[src/rtl/tinker_exec_ctrl.sv]
// Multi-cycle execute controller: fetch operands, run ALU/divide/FPU op, write back.
// One instruction in flight; all control outputs decode directly from the state register.
module tinker_exec_ctrl #(
   parameter int DIV_LAT = 8
) (
   input  logic        clk,
   input  logic        reset_n,
   input  logic        instr_valid,
   input  logic [31:0] instr,
   output logic        instr_ready,
   output logic        rf_re,
   output logic [4:0]  rf_rs,
   output logic [4:0]  rf_rt,
   input  logic [63:0] rf_rs_data,
   input  logic [63:0] rf_rt_data,
   output logic [4:0]  ex_op,
   output logic [63:0] ex_a,
   output logic [63:0] ex_b,
   output logic [11:0] ex_l,
   input  logic [63:0] alu_result,
   output logic        fpu_start,
   input  logic        fpu_done,
   input  logic [63:0] fpu_result,
   output logic        rf_we,
   output logic [4:0]  rf_wd,
   output logic [63:0] rf_wdata,
   output logic        busy,
   output logic        illegal,
   output logic [31:0] retired
);

   typedef enum logic [2:0] {
      IDLE, READ, EXEC, WAIT_DIV, WAIT_FPU, WB
   } state_t;

   localparam logic [4:0] OP_DIV   = 5'b11101;
   localparam logic [7:0] DIV_WAIT = 8'(DIV_LAT - 1);

   state_t      state, state_nxt;
   logic [31:0] instr_q;
   logic [63:0] ex_a_q, ex_b_q, result_q;
   logic [7:0]  div_cnt;
   logic        illegal_q;
   logic [31:0] retired_q;

   function automatic logic op_is_alu(input logic [4:0] op);
      case (op)
         5'b00000, 5'b00001, 5'b00010, 5'b00011, 5'b00100, 5'b00110,
         5'b10001, 5'b10010, 5'b11000, 5'b11010, 5'b11100: op_is_alu = 1'b1;
         default: op_is_alu = 1'b0;
      endcase
   endfunction

   function automatic logic op_is_fpu(input logic [4:0] op);
      op_is_fpu = (op[4:2] == 3'b101);
   endfunction

   function automatic logic op_is_legal(input logic [4:0] op);
      op_is_legal = op_is_alu(op) || op_is_fpu(op) || (op == OP_DIV);
   endfunction

   logic cur_div, cur_fpu, div_zero;
   assign cur_div  = (instr_q[31:27] == OP_DIV);
   assign cur_fpu  = op_is_fpu(instr_q[31:27]);
   assign div_zero = (ex_b_q == 64'h0);

   always_comb begin
      state_nxt = state;
      case (state)
         IDLE:     if (instr_valid && op_is_legal(instr[31:27])) state_nxt = READ;
         READ:     state_nxt = EXEC;
         EXEC: begin
            if (cur_fpu)
               state_nxt = WAIT_FPU;
            else if (cur_div && !div_zero && DIV_LAT > 1)
               state_nxt = WAIT_DIV;
            else
               state_nxt = WB;
         end
         WAIT_DIV: if (div_cnt == 8'd1) state_nxt = WB;
         WAIT_FPU: if (fpu_done) state_nxt = WB;
         WB:       state_nxt = IDLE;
         default:  state_nxt = IDLE;
      endcase
   end

   always_ff @(posedge clk) begin
      if (!reset_n) begin
         state     <= IDLE;
         instr_q   <= '0;
         ex_a_q    <= '0;
         ex_b_q    <= '0;
         result_q  <= '0;
         div_cnt   <= '0;
         illegal_q <= 1'b0;
         retired_q <= '0;
      end else begin
         state     <= state_nxt;
         illegal_q <= (state == IDLE) && instr_valid && !op_is_legal(instr[31:27]);
         if (state == IDLE && instr_valid)
            instr_q <= instr;
         if (state == READ) begin
            ex_a_q <= rf_rs_data;
            ex_b_q <= rf_rt_data;
         end
         case (state)
            EXEC: begin
               // divide by zero short-circuits to 0 instead of waiting out the divider
               if (cur_div) begin
                  if (div_zero)
                     result_q <= '0;
                  else if (DIV_LAT == 1)
                     result_q <= alu_result;
                  else
                     div_cnt <= DIV_WAIT;
               end else if (!cur_fpu) begin
                  result_q <= alu_result;
               end
            end
            WAIT_DIV: begin
               div_cnt <= div_cnt - 8'd1;
               if (div_cnt == 8'd1)
                  result_q <= alu_result;
            end
            WAIT_FPU: if (fpu_done) result_q <= fpu_result;
            WB:       retired_q <= retired_q + 32'd1;
            default: ;
         endcase
      end
   end

   assign instr_ready = (state == IDLE);
   assign busy        = (state != IDLE);
   assign rf_re       = (state == READ);
   assign rf_rs       = instr_q[21:17];
   assign rf_rt       = instr_q[16:12];
   assign ex_op       = instr_q[31:27];
   assign ex_l        = instr_q[11:0];
   assign ex_a        = ex_a_q;
   assign ex_b        = ex_b_q;
   assign fpu_start   = (state == EXEC) && cur_fpu;
   assign rf_we       = (state == WB);
   assign rf_wd       = instr_q[26:22];
   assign rf_wdata    = result_q;
   assign illegal     = illegal_q;
   assign retired     = retired_q;

endmodule

[config.mk]
export PLATFORM = ihp-sg13g2
export DESIGN_NAME = tinker_exec_ctrl
export DESIGN_NICKNAME = d
export VERILOG_FILES = /design/src/rtl/tinker_exec_ctrl.sv
export SDC_FILE = /design/constraint.sdc
export NUM_CORES = 1
export LEC_CHECK = 0
export ABC_CLOCK_PERIOD_IN_PS = 2780
export BUFFER_PORTS_ARGS = -buffer_cell sg13g2_buf_2
export CAP_MARGIN = 15
export CORE_ASPECT_RATIO = 1.5
export CORE_MARGIN = 24
export CORE_UTILIZATION = 49
export CTS_CLUSTER_DIAMETER = 40
export DETAILED_ROUTE_END_ITERATION = 10
export PLACE_DENSITY = 0.79
export SLEW_MARGIN = 40
export SYNTH_ARGS = -nofsm -noshare
export SYNTH_HDL_FRONTEND = slang
export SYNTH_SLANG_ARGS = --single-unit
[constraint.sdc]
create_clock -name clk -period 2.78 [get_ports clk]
set_input_delay 0.834 -clock clk [delete_from_list [all_inputs] [get_ports clk]]
set_output_delay 0.834 -clock clk [all_outputs]
set_load 0.02 [all_outputs]
==> key figures, run 1 <==
Run status
  • Status: finished, final reports clean

Worst setup path
  • Crit path DAT: 1.34 ns
  • Setup crit start kind: flop
  • FF-to-FF End: rf_wdata[42]
  • Crit path capture: instr_ready
  • Worst r2r src: ex_b[7]
  • Max FO, Critical Path: 8
  • R2R cell count: 10
  • Endpoint class of the critical path: primary output
  • CP Data Required Time: 1.95 ns
  • Setup crit start: state[1]
  • Setup CP Type: flop to primary output
  • FF-to-FF setup slack: 0.67 ns

Synth
  • Share of the synthesized area in the top cell type: 0.5566
  • Count leader, synth: dfrbpq_1
  • Area leader, netlist: dfrbpq_1
  • Average size of a mapped cell: 18.60 um2
  • Library cells used by synthesis: 33
  • Number of synthesized register bits: 268
  • Mapped Area: 0.02359 mm2
  • Top cells by count, synth: dfrbpq_1 (268), and2_1 (146), nand2_1 (111), nor2_1 (111), a21oi_1 (107)
  • Warnings from Yosys: 1
  • Mapped Cells: 1268
  • Area contributors post-synth: dfrbpq_1 (56%), and2_1 (5.6%), mux2_1 (4.9%), nor3_2 (4.5%), a21oi_1 (4.1%)
  • Top FF cell, synth: dfrbpq_1
  • Register area share after synthesis: 0.5566

Routing
  • Initial DRC Count: 705
  • Via count: 11620
  • Routed WL per cell: 29.50 um
  • DRC Markers: 0
  • Number of antenna-violating nets in the routed design: 0
  • DR vias/cell: 5.284
  • Routed wire length: 64910 um
  • First-pass iteration count of the detailed router: 4

Placed design
  • Port Buf Inserts: 553
  • Detail Placement HPWL: 54750 um
  • Placer Congestion: 0.6354

STA
  • FMAX: 460.8 MHz
  • Final hold slack: 0.2997 ns
  • Max-fanout violation count: 0
  • Setup Skew: 0.01423 ns
  • Final hold viol count: 0
  • Setup TNS: 0 ns
  • Worst-Margin Slew: 0.6440 ns
  • Max-slew violation count: 0
  • Final setup fails: 0
  • Final Critical Period: 2.170 ns
  • Final Cycle Share: 0.7806
  • RSZ-0062 raised after global routing: false
  • Slew HR: 0.7431

CTS
  • Clock Latency Late Sink: 0.32 ns
  • Total CTS buffers: 50
  • Worst-path clk slew: 0.02 ns
  • Clock tree buffer depth: 3
  • # H-tree levels: 3
  • TritonCTS clock tree: built
  • Sink Count: 268
  • Clock root cell: buf_8
  • Hold Buf Count CTS: 0
  • Cts repair resizes: 0
  • Post-CTS setup buffers: 0

Pwr
  • PwrDens: 470.0 mW/mm2
  • Pleak: 1134 nW
  • Max IR drop VDD: 7892 uV

Finish
  • Final #Nets: 2468
  • Fillers: 2190
  • Multi-input logic area: 0.009224 mm2
  • N_diodes: 0
  • Register area: 0.01313 mm2
  • Area growth syn-to-layout: 40.29%
  • Share of layout cells above drive strength 1: 0.3191

Floorplanning
  • Die area: 0.07195 mm2
  • Chip width: 227.2 um
  • Std-Cell Rows: 70
  • I/O Pins: 554
  • Tapcells inserted: 0
  • Core Footprint: 0.04737 mm2
  • Initial core utilization: 0.4980
  • Die H: 316.7 um

GRT
  • Pin count of the biggest net entering global routing: 9
  • Overall global routing resource usage: 0.1160
  • Initial antenna violation count: 0
  • First-pass GRT wire length: 93550 um
  • GR Overflow Total: 0
  • Number of global-route vias before repair: 12140

Hold path
  • Hold WC Path Type: flop to flop
  • WHS Path Cells: 2

Run
  • Maximum Capacitance Violations: 0
## cell type report
type / instances / share of cell area
sequential: 268 / 0.3967
clock inverter: 11 / 0.002412
clock buffer: 65 / 0.07922
inverter: 12 / 0.001974
multi-input combinational: 884 / 0.2787
timing repair buffer: 692 / 0.1822
tie: 268 / 0.05877
## critical path: stages, from the launching register on
cell      delay [ns]
dfrbpq_1        0.22
nor3_1          0.53
buf_2           0.27
## metal layers
layer,global-route usage,vias to the layer above,routed length (um)
Metal5,0,-,7
Metal4,0.003861,2,1542
Metal3,0.1875,206,29950
Metal2,0.2827,5305,33410
Metal1,-,6111,-
## cell families after synthesis
group | Yosys count | synth area share
other | 1 | 0.0003077
multiplexers | 64 | 0.04923
flip-flops | 268 | 0.5566
AO/OA/AOI/OAI | 183 | 0.07666
XOR/XNOR | 33 | 0.02031
buffers and inverters | 115 | 0.05215
AND/OR/NAND/NOR | 604 | 0.2448
## how the worst min path moves through the flow
stage / end / from
finish: instr_q[4] / instr_q[4]
floorplan: div_cnt[6] / div_cnt[6]
global placement: instr_q[18] / instr_q[18]
CTS: instr_q[19] / instr_q[19]
global route: ex_a[21] / ex_a[21]
detailed placement: instr_q[19] / instr_q[19]
## metrics by stage
stage | worst slack (ns) | power (mW) | cells | cell area (um2) | utilization
floorplan | 1.101 | 9.897 | 1535 | 25530 | -
global placement | 0.7552 | 11.13 | 2124 | 30390 | 0.6416
detailed placement | 0.6542 | 11.26 | 2124 | 30390 | 0.6416
CTS | 0.5103 | 15.59 | 2200 | 33100 | 0.6986
global route | 0.3866 | 16.18 | 2200 | 33100 | 0.6986
finish | 0.6100 | 15.56 | 2200 | 33100 | 0.6986
## registers in the layout, summed over array words and instances, names as in the netlist
name and cells:
instr_q 32, illegal 1, state 3, rf_wdata 64, div_cnt 8, ex_b 64
retired 32, ex_a 64
## where the power goes
part	switching, mW	internal, mW	total [mW]
clock	1.30	3.01	4.31
combinational	2.46	1.83	4.29
sequential	0.381	6.57	6.95
total	4.15	11.4	15.6
## cells in the final DEF (no fill, tap or decap), types with 17 or more instances in the layout
cell      synthesis  layout
nand2_1         111     111
dfrbpq_1        268     268
buf_2            13     556
a21oi_1         107     107
mux2_1           64      64
and2_1          146     146
xnor2_1          17      17
buf_16            5      50
buf_1            72     136
nand2b_1         66      66
nor2_1          111     111
tiehi             1     268
a22oi_1          66      66
nand3_1          44      44
nor3_2           65      65
No activity file was read; power rests on OpenSTA's default activity.
==> run 2: changes to the inputs <==
ABC_CLOCK_PERIOD_IN_PS = 2200   (was 2780)
clock period = 2.2 ns   (was 2.78 ns; I/O delays follow)
==> run 2 against run 1 <==
  * Critical path type is now flop to flop
  * Non-clock buffer count increased by 3
  * Combinational power grew 28%
  * Final area grew 0.62%
  * Sequential share of layout area shrank 0.24 points
  * Sequential cell count unchanged
  * Wire length up 0.92%
==> key figures, run 2 (synthesis gave the netlist of run 1 again) <==
Run status
  • Status: finished, final reports clean

CTS
  • # H-tree levels: 3 (unchanged)
  • Clock root cell: buf_8
  • TritonCTS clock tree: built
  • Hold Buf Count CTS: 0 (unchanged)
  • Sink Count: 268 (unchanged)
  • Clock Latency Late Sink: 0.32 ns (about the same)
  • Clock tree buffer depth: 3 (unchanged)
  • Total CTS buffers: 51 (+2.0%)
  • Worst-path clk slew: 0.03 ns (about the same)

Routing
  • Number of antenna-violating nets in the routed design: 0 (unchanged)
  • First-pass iteration count of the detailed router: 4 (unchanged)
  • Routed WL per cell: 29.61 um (+0.37%)
  • Routed wire length: 65500 um (+0.92%)
  • Via count: 11660 (+0.28%)
  • Initial DRC Count: 639 (-9.4%)
  • DR vias/cell: 5.270 (-0.26%)
  • DRC Markers: 0 (unchanged)

STA
  • Slew HR: 0.8581 (+0.1150)
  • Final hold slack: 0.2946 ns (-0.005098 ns)
  • Setup Skew: 0.01286 ns (-0.001367 ns)
  • Setup TNS: 0 ns (unchanged)
  • Worst-Margin Slew: 0.3557 ns (-0.2883 ns)
  • Max-slew violation count: 0 (unchanged)
  • Final setup fails: 0 (unchanged)
  • Max-fanout violation count: 0 (unchanged)
  • RSZ-0062 raised after global routing: false
  • Final Cycle Share: 0.9306
  • FMAX: 488.4 MHz
  • Final Critical Period: 2.047 ns
  • Final hold viol count: 0 (unchanged)

Worst setup path
  • FF-to-FF setup slack: 0.15 ns (-0.52 ns)
  • Worst r2r src: ex_b[12]
  • Max FO, Critical Path: 8 (unchanged)
  • Critical Path Stages: 10 (+8)
  • Endpoint class of the critical path: flop
  • Crit path DAT: 2.24 ns (+0.90 ns)
  • R2R cell count: 10 (unchanged)
  • Crit path cell chain: nor4_1 -> nand4_1 -> or4_1 -> a221oi_1 -> buf_2 -> buf_2 -> buf_1 -> buf_1 -> nor2_1 -> nor3_2
  • Setup crit start kind: flop
  • Setup CP Type: flop to flop
  • Critical-path top delay cell: or4_1
  • CP Data Required Time: 2.40 ns (+0.45 ns)
  • CP max stage delay: 0.31 ns (-0.22 ns)
  • Worst path bufs/invs: 4 (+3)
  • FF-to-FF End: rf_wdata[5]
  • Top Family by Delay on Critical Path: simple AND/OR/NAND/NOR gates

Run
  • Maximum Capacitance Violations: 0 (unchanged)

GRT
  • GR Overflow Total: 0 (unchanged)
  • Grt Metal4 use: 0.002635 (-0.001226)
  • Initial antenna violation count: 0 (unchanged)
  • First-pass GRT wire length: 93050 um (-0.54%)
  • Pin count of the biggest net entering global routing: 9 (unchanged)
  • Gr busiest metal: Metal2
  • GR Layer Usage Metal2: 0.2832 (+0.0004902)
  • GRT Metal3 Usage: 0.1870 (-0.0005729)
  • Number of global-route vias before repair: 12170 (+0.27%)
  • Overall global routing resource usage: 0.1156 (-0.0003234)

Floorplanning
  • Die area: 0.07195 mm2 (unchanged)
  • Initial core utilization: 0.4980 (unchanged)
  • Tapcells inserted: 0 (unchanged)
  • Std-Cell Rows: 70 (unchanged)
  • Core Footprint: 0.04737 mm2 (unchanged)
  • Chip width: 227.2 um (unchanged)
  • Die H: 316.7 um (unchanged)
  • I/O Pins: 554 (unchanged)

Placed design
  • Placer Congestion: 0.6390 (+0.57%)
  • Port Buf Inserts: 553 (unchanged)
  • Detail Placement HPWL: 54540 um (-0.38%)

Pwr
  • Pleak: 1126 nW (-0.66%)
  • Final total power: 19.93 mW (+28%)
  • Max IR drop VDD: 12810 uV (+62%)
  • PwrDens: 598.4 mW/mm2 (+27%)

Hold path
  • Hold WC Path Type: flop to flop
  • Hold-critical path endpoint: instr_q[20]
  • Hold path startpoint: instr_q[20]
  • WHS Path Cells: 2 (unchanged)

Finish
  • Fillers: 2150 (-1.8%)
  • Final #Nets: 2472 (+0.16%)
  • Commonest non-fill, non-tap cells in the layout: buf_2 (563), dfrbpq_1 (268), tiehi (268), and2_1 (146), buf_1 (129)
  • N_diodes: 0 (unchanged)
  • Share of layout cells above drive strength 1: 0.3237 (+0.004598)
  • Most common cell after layout, fill and taps aside: buf_2
  • Area growth syn-to-layout: 41.16%
==> run 2: final cells by class <==
cell class                      count  area [um2]  area share
Inverter                           12       65.32    0.001961
Clock inverter                     16       103.4    0.003106
Sequential cell                   268       13130      0.3942
Clock buffer                       69        2738     0.08222
Timing Repair Buffer              695        6096      0.1831
Tie cell                          268        1945     0.05841
Multi-Input combinational cell    884        9224      0.2770
==> run 2: worst register-to-register path, stage delays in order (launching register included) <==
cell      delay, ns
dfrbpq_1       0.20
nor4_1         0.24
nand4_1        0.26
or4_1          0.31
a221oi_1       0.17
buf_2          0.13
buf_2          0.11
buf_1          0.15
buf_1          0.19
nor2_1         0.08
nor3_2         0.09
==> run 2: routing by layer <==
layer / up-vias / wire [um] / share of wire
Metal5: - / 4 / 0.000061
Metal1: 6119 / - / -
Metal4: 2 / 1762 / 0.027
Metal3: 227 / 30240 / 0.46
Metal2: 5309 / 33500 / 0.51
==> run 2: worst max path at each step <==
stage / to / start / slack (ns)
floorplan: rf_re / state[0] / 0.70
global placement: rf_wdata[39] / ex_b[28] / 0.25
detailed placement: rf_wdata[26] / ex_b[28] / 0.16
CTS: rf_wdata[26] / ex_b[12] / 0.10
global route: rf_wdata[5] / ex_b[12] / 0.004
finish: rf_wdata[5] / ex_b[12] / 0.15
==> run 2: metrics by stage <==
step	cells	setup slack (ns)	area, um2	utilization
after floorplan	1535	0.6955	25530	-
after global placement	2126	0.2467	30450	0.6428
after detailed placement	2126	0.1614	30450	0.6428
after CTS	2211	0.1026	33290	0.7028
after global routing	2212	0.004155	33300	0.7029
final	2212	0.1527	33300	0.7029
==> run 2: report_power, final <==
group	internal [mW]	switching (mW)
Clock	3.97	1.69
Combinational	2.33	3.14
Sequential	8.31	0.487
==> run 2: timing repair <==
item | 4_1_cts | 5_1_grt
setup endpoints to repair | 0 | 12
resized for setup | 0 | 0
setup buffers | 0 | 1
==> run 3: changes to the inputs <==
ABC_CLOCK_PERIOD_IN_PS = unset   (was 2200)
PLACE_DENSITY = 0.82   (was 0.79)
==> run 3 against run 2 <==
  * Count of clock-buffer cells in the layout is 13 lower
  * Utilization is 0.96 points lower
  * Hold slack hardly changed
  * Sequential cell count stayed put
  * First-iteration DRC count is 6.3% lower
  * Die area stayed put
  * Highest routed layer is now Metal4
==> key figures, run 3 (synthesis gave the netlist of run 1 again) <==
Run status
  • Status: finished, final reports clean

Finish
  • Share of layout cells above drive strength 1: 0.3185 (-0.005157)
  • Fillers: 2159 (+0.42%)
  • Most common cell after layout, fill and taps aside: buf_2
  • Area growth syn-to-layout: 39.24%
  • Final core occ: 0.6934 (-0.009575)
  • Commonest non-fill, non-tap cells in the layout: buf_2 (563), dfrbpq_1 (268), tiehi (268), and2_1 (146), buf_1 (139)
  • Final Non-Filler Cells: 2207 (-0.23%)
  • Final #Nets: 2481 (+0.36%)
  • Design area: 0.03285 mm2 (-1.4%)
  • N_diodes: 0 (unchanged)

Worst setup path
  • CP Data Required Time: 1.54 ns (-0.86 ns)
  • Setup crit start kind: flop
  • Max FO, Critical Path: 6 (-2)
  • Crit path DAT: 1.23 ns (-1.01 ns)
  • Setup CP Type: flop to primary output
  • Endpoint class of the critical path: primary output

CTS
  • Sink Count: 268 (unchanged)
  • Worst-path clk slew: 0.03 ns (about the same)
  • # H-tree levels: 3 (unchanged)
  • Clock Latency Late Sink: 0.31 ns (about the same)
  • Cts repair resizes: 0 (unchanged)
  • Clock root cell: buf_8
  • Clock tree buffer depth: 3 (unchanged)
  • TritonCTS clock tree: built
  • Hold Buf Count CTS: 0 (unchanged)
  • Post-CTS setup buffers: 0 (unchanged)
  • Total CTS buffers: 48 (-5.9%)

Routing
  • DR vias/cell: 5.332 (+1.2%)
  • First-pass iteration count of the detailed router: 4 (unchanged)
  • Number of antenna-violating nets in the routed design: 0 (unchanged)
  • Initial DRC Count: 599 (-6.3%)
  • Routed WL per cell: 29.47 um (-0.47%)
  • DRC Markers: 0 (unchanged)
  • Routed wire length: 65050 um (-0.70%)
  • Via count: 11770 (+0.94%)

Floorplanning
  • Initial core utilization: 0.4980 (unchanged)
  • Core Footprint: 0.04737 mm2 (unchanged)
  • Chip width: 227.2 um (unchanged)
  • Die H: 316.7 um (unchanged)
  • Std-Cell Rows: 70 (unchanged)
  • Die area: 0.07195 mm2 (unchanged)
  • I/O Pins: 554 (unchanged)
  • Tapcells inserted: 0 (unchanged)

GRT
  • Grt Metal4 use: 0.005821 (+0.003186)
  • Gr busiest metal: Metal2
  • GR Layer Usage Metal2: 0.2872 (+0.004044)
  • Initial antenna violation count: 0 (unchanged)
  • Number of global-route vias before repair: 12180 (+0.033%)
  • Pin count of the biggest net entering global routing: 9 (unchanged)
  • GRT Metal3 Usage: 0.1846 (-0.002339)
  • GR Overflow Total: 0 (unchanged)
  • Overall global routing resource usage: 0.1166 (+0.0009299)
  • First-pass GRT wire length: 93850 um (+0.87%)

STA
  • Worst-Margin Slew: 0.4261 ns (+0.07034 ns)
  • RSZ-0062 raised after global routing: false
  • Final hold viol count: 0 (unchanged)
  • FMAX: 528.9 MHz (+8.3%)
  • Final worst setup slack: 0.3092 ns (+0.1566 ns)
  • Setup Skew: 0.008895 ns (-0.003967 ns)
  • Max-slew violation count: 0 (unchanged)
  • Slew HR: 0.8301 (-0.02805)
  • Final Critical Period: 1.891 ns (-0.1566 ns)
  • Final Cycle Share: 0.8594 (-0.07116)
  • Max-fanout violation count: 0 (unchanged)
  • Setup TNS: 0 ns (unchanged)
  • Final setup fails: 0 (unchanged)

Placed design
  • Placed cells: 2139 (+0.61%)
  • Placer Congestion: 0.6233 (-2.5%)
  • Post-DP Area: 0.03057 mm2 (+0.39%)
  • Port Buf Inserts: 553 (unchanged)
  • Worst slack, placed: 0.2737 ns (+0.1123 ns)
  • Detail Placement HPWL: 54250 um (-0.55%)

Pwr
  • Pleak: 1149 nW (+2.0%)
  • PwrDens: 578.7 mW/mm2 (-3.3%)
  • Max IR drop VDD: 17250 uV (+35%)

Run
  • Maximum Capacitance Violations: 0 (unchanged)

Hold path
  • Hold WC Path Type: flop to flop
[run 3: layer usage]
layer	up-vias	share of wire	routed length, um
Metal1	6129	-	-
Metal2	5380	0.51	33080
Metal3	258	0.46	29770
Metal4	0	0.034	2198
Metal5	-	0	0
[run 3: area by class of cell]
class,instances,area [um2],area share
clock buffers,56,2192,0.06673
clock inverters,12,85.28,0.002596
inverters,12,65.32,0.001989
multi-input cells,884,9224,0.2808
flip-flops and latches,268,13130,0.3997
tie cells,268,1945,0.05921
repair buffers,707,6207,0.1890
[run 3: path summary, 6_finish.rpt]
| check | startpoint | end | slack [ns] | depth (start not counted) |
|---|---|---|---|---|
| max | state[0] | rf_re | 0.31 | 3 |
| min reg2reg | instr_q[15] | instr_q[15] | 0.30 | 2 |
| min | instr_q[15] | instr_q[15] | 0.30 | 2 |
| max reg2reg | ex_b[28] | rf_wdata[7] | 0.32 | 9 |
[run 3: report_power, final]
part	total (mW)	internal [mW]	switching, mW
clock network	4.72	3.19	1.53
logic	5.50	2.37	3.13
registers	8.78	8.31	0.477
total	19.0	13.9	5.14
[run 3: metrics by stage]
step,hold WS (ns),power [mW]
after CTS,0.2972,19.05
after floorplan,0.2837,12.51
after global routing,0.3073,19.79
final,0.2951,19.01
after detailed placement,0.2893,14.29
after global placement,0.2857,14.11
[run 3: critical path: stages (launching register included)]
cell and delay (ns):
dfrbpq_1 0.22, nor2b_1 0.12, nor2b_1 0.38, buf_2 0.21
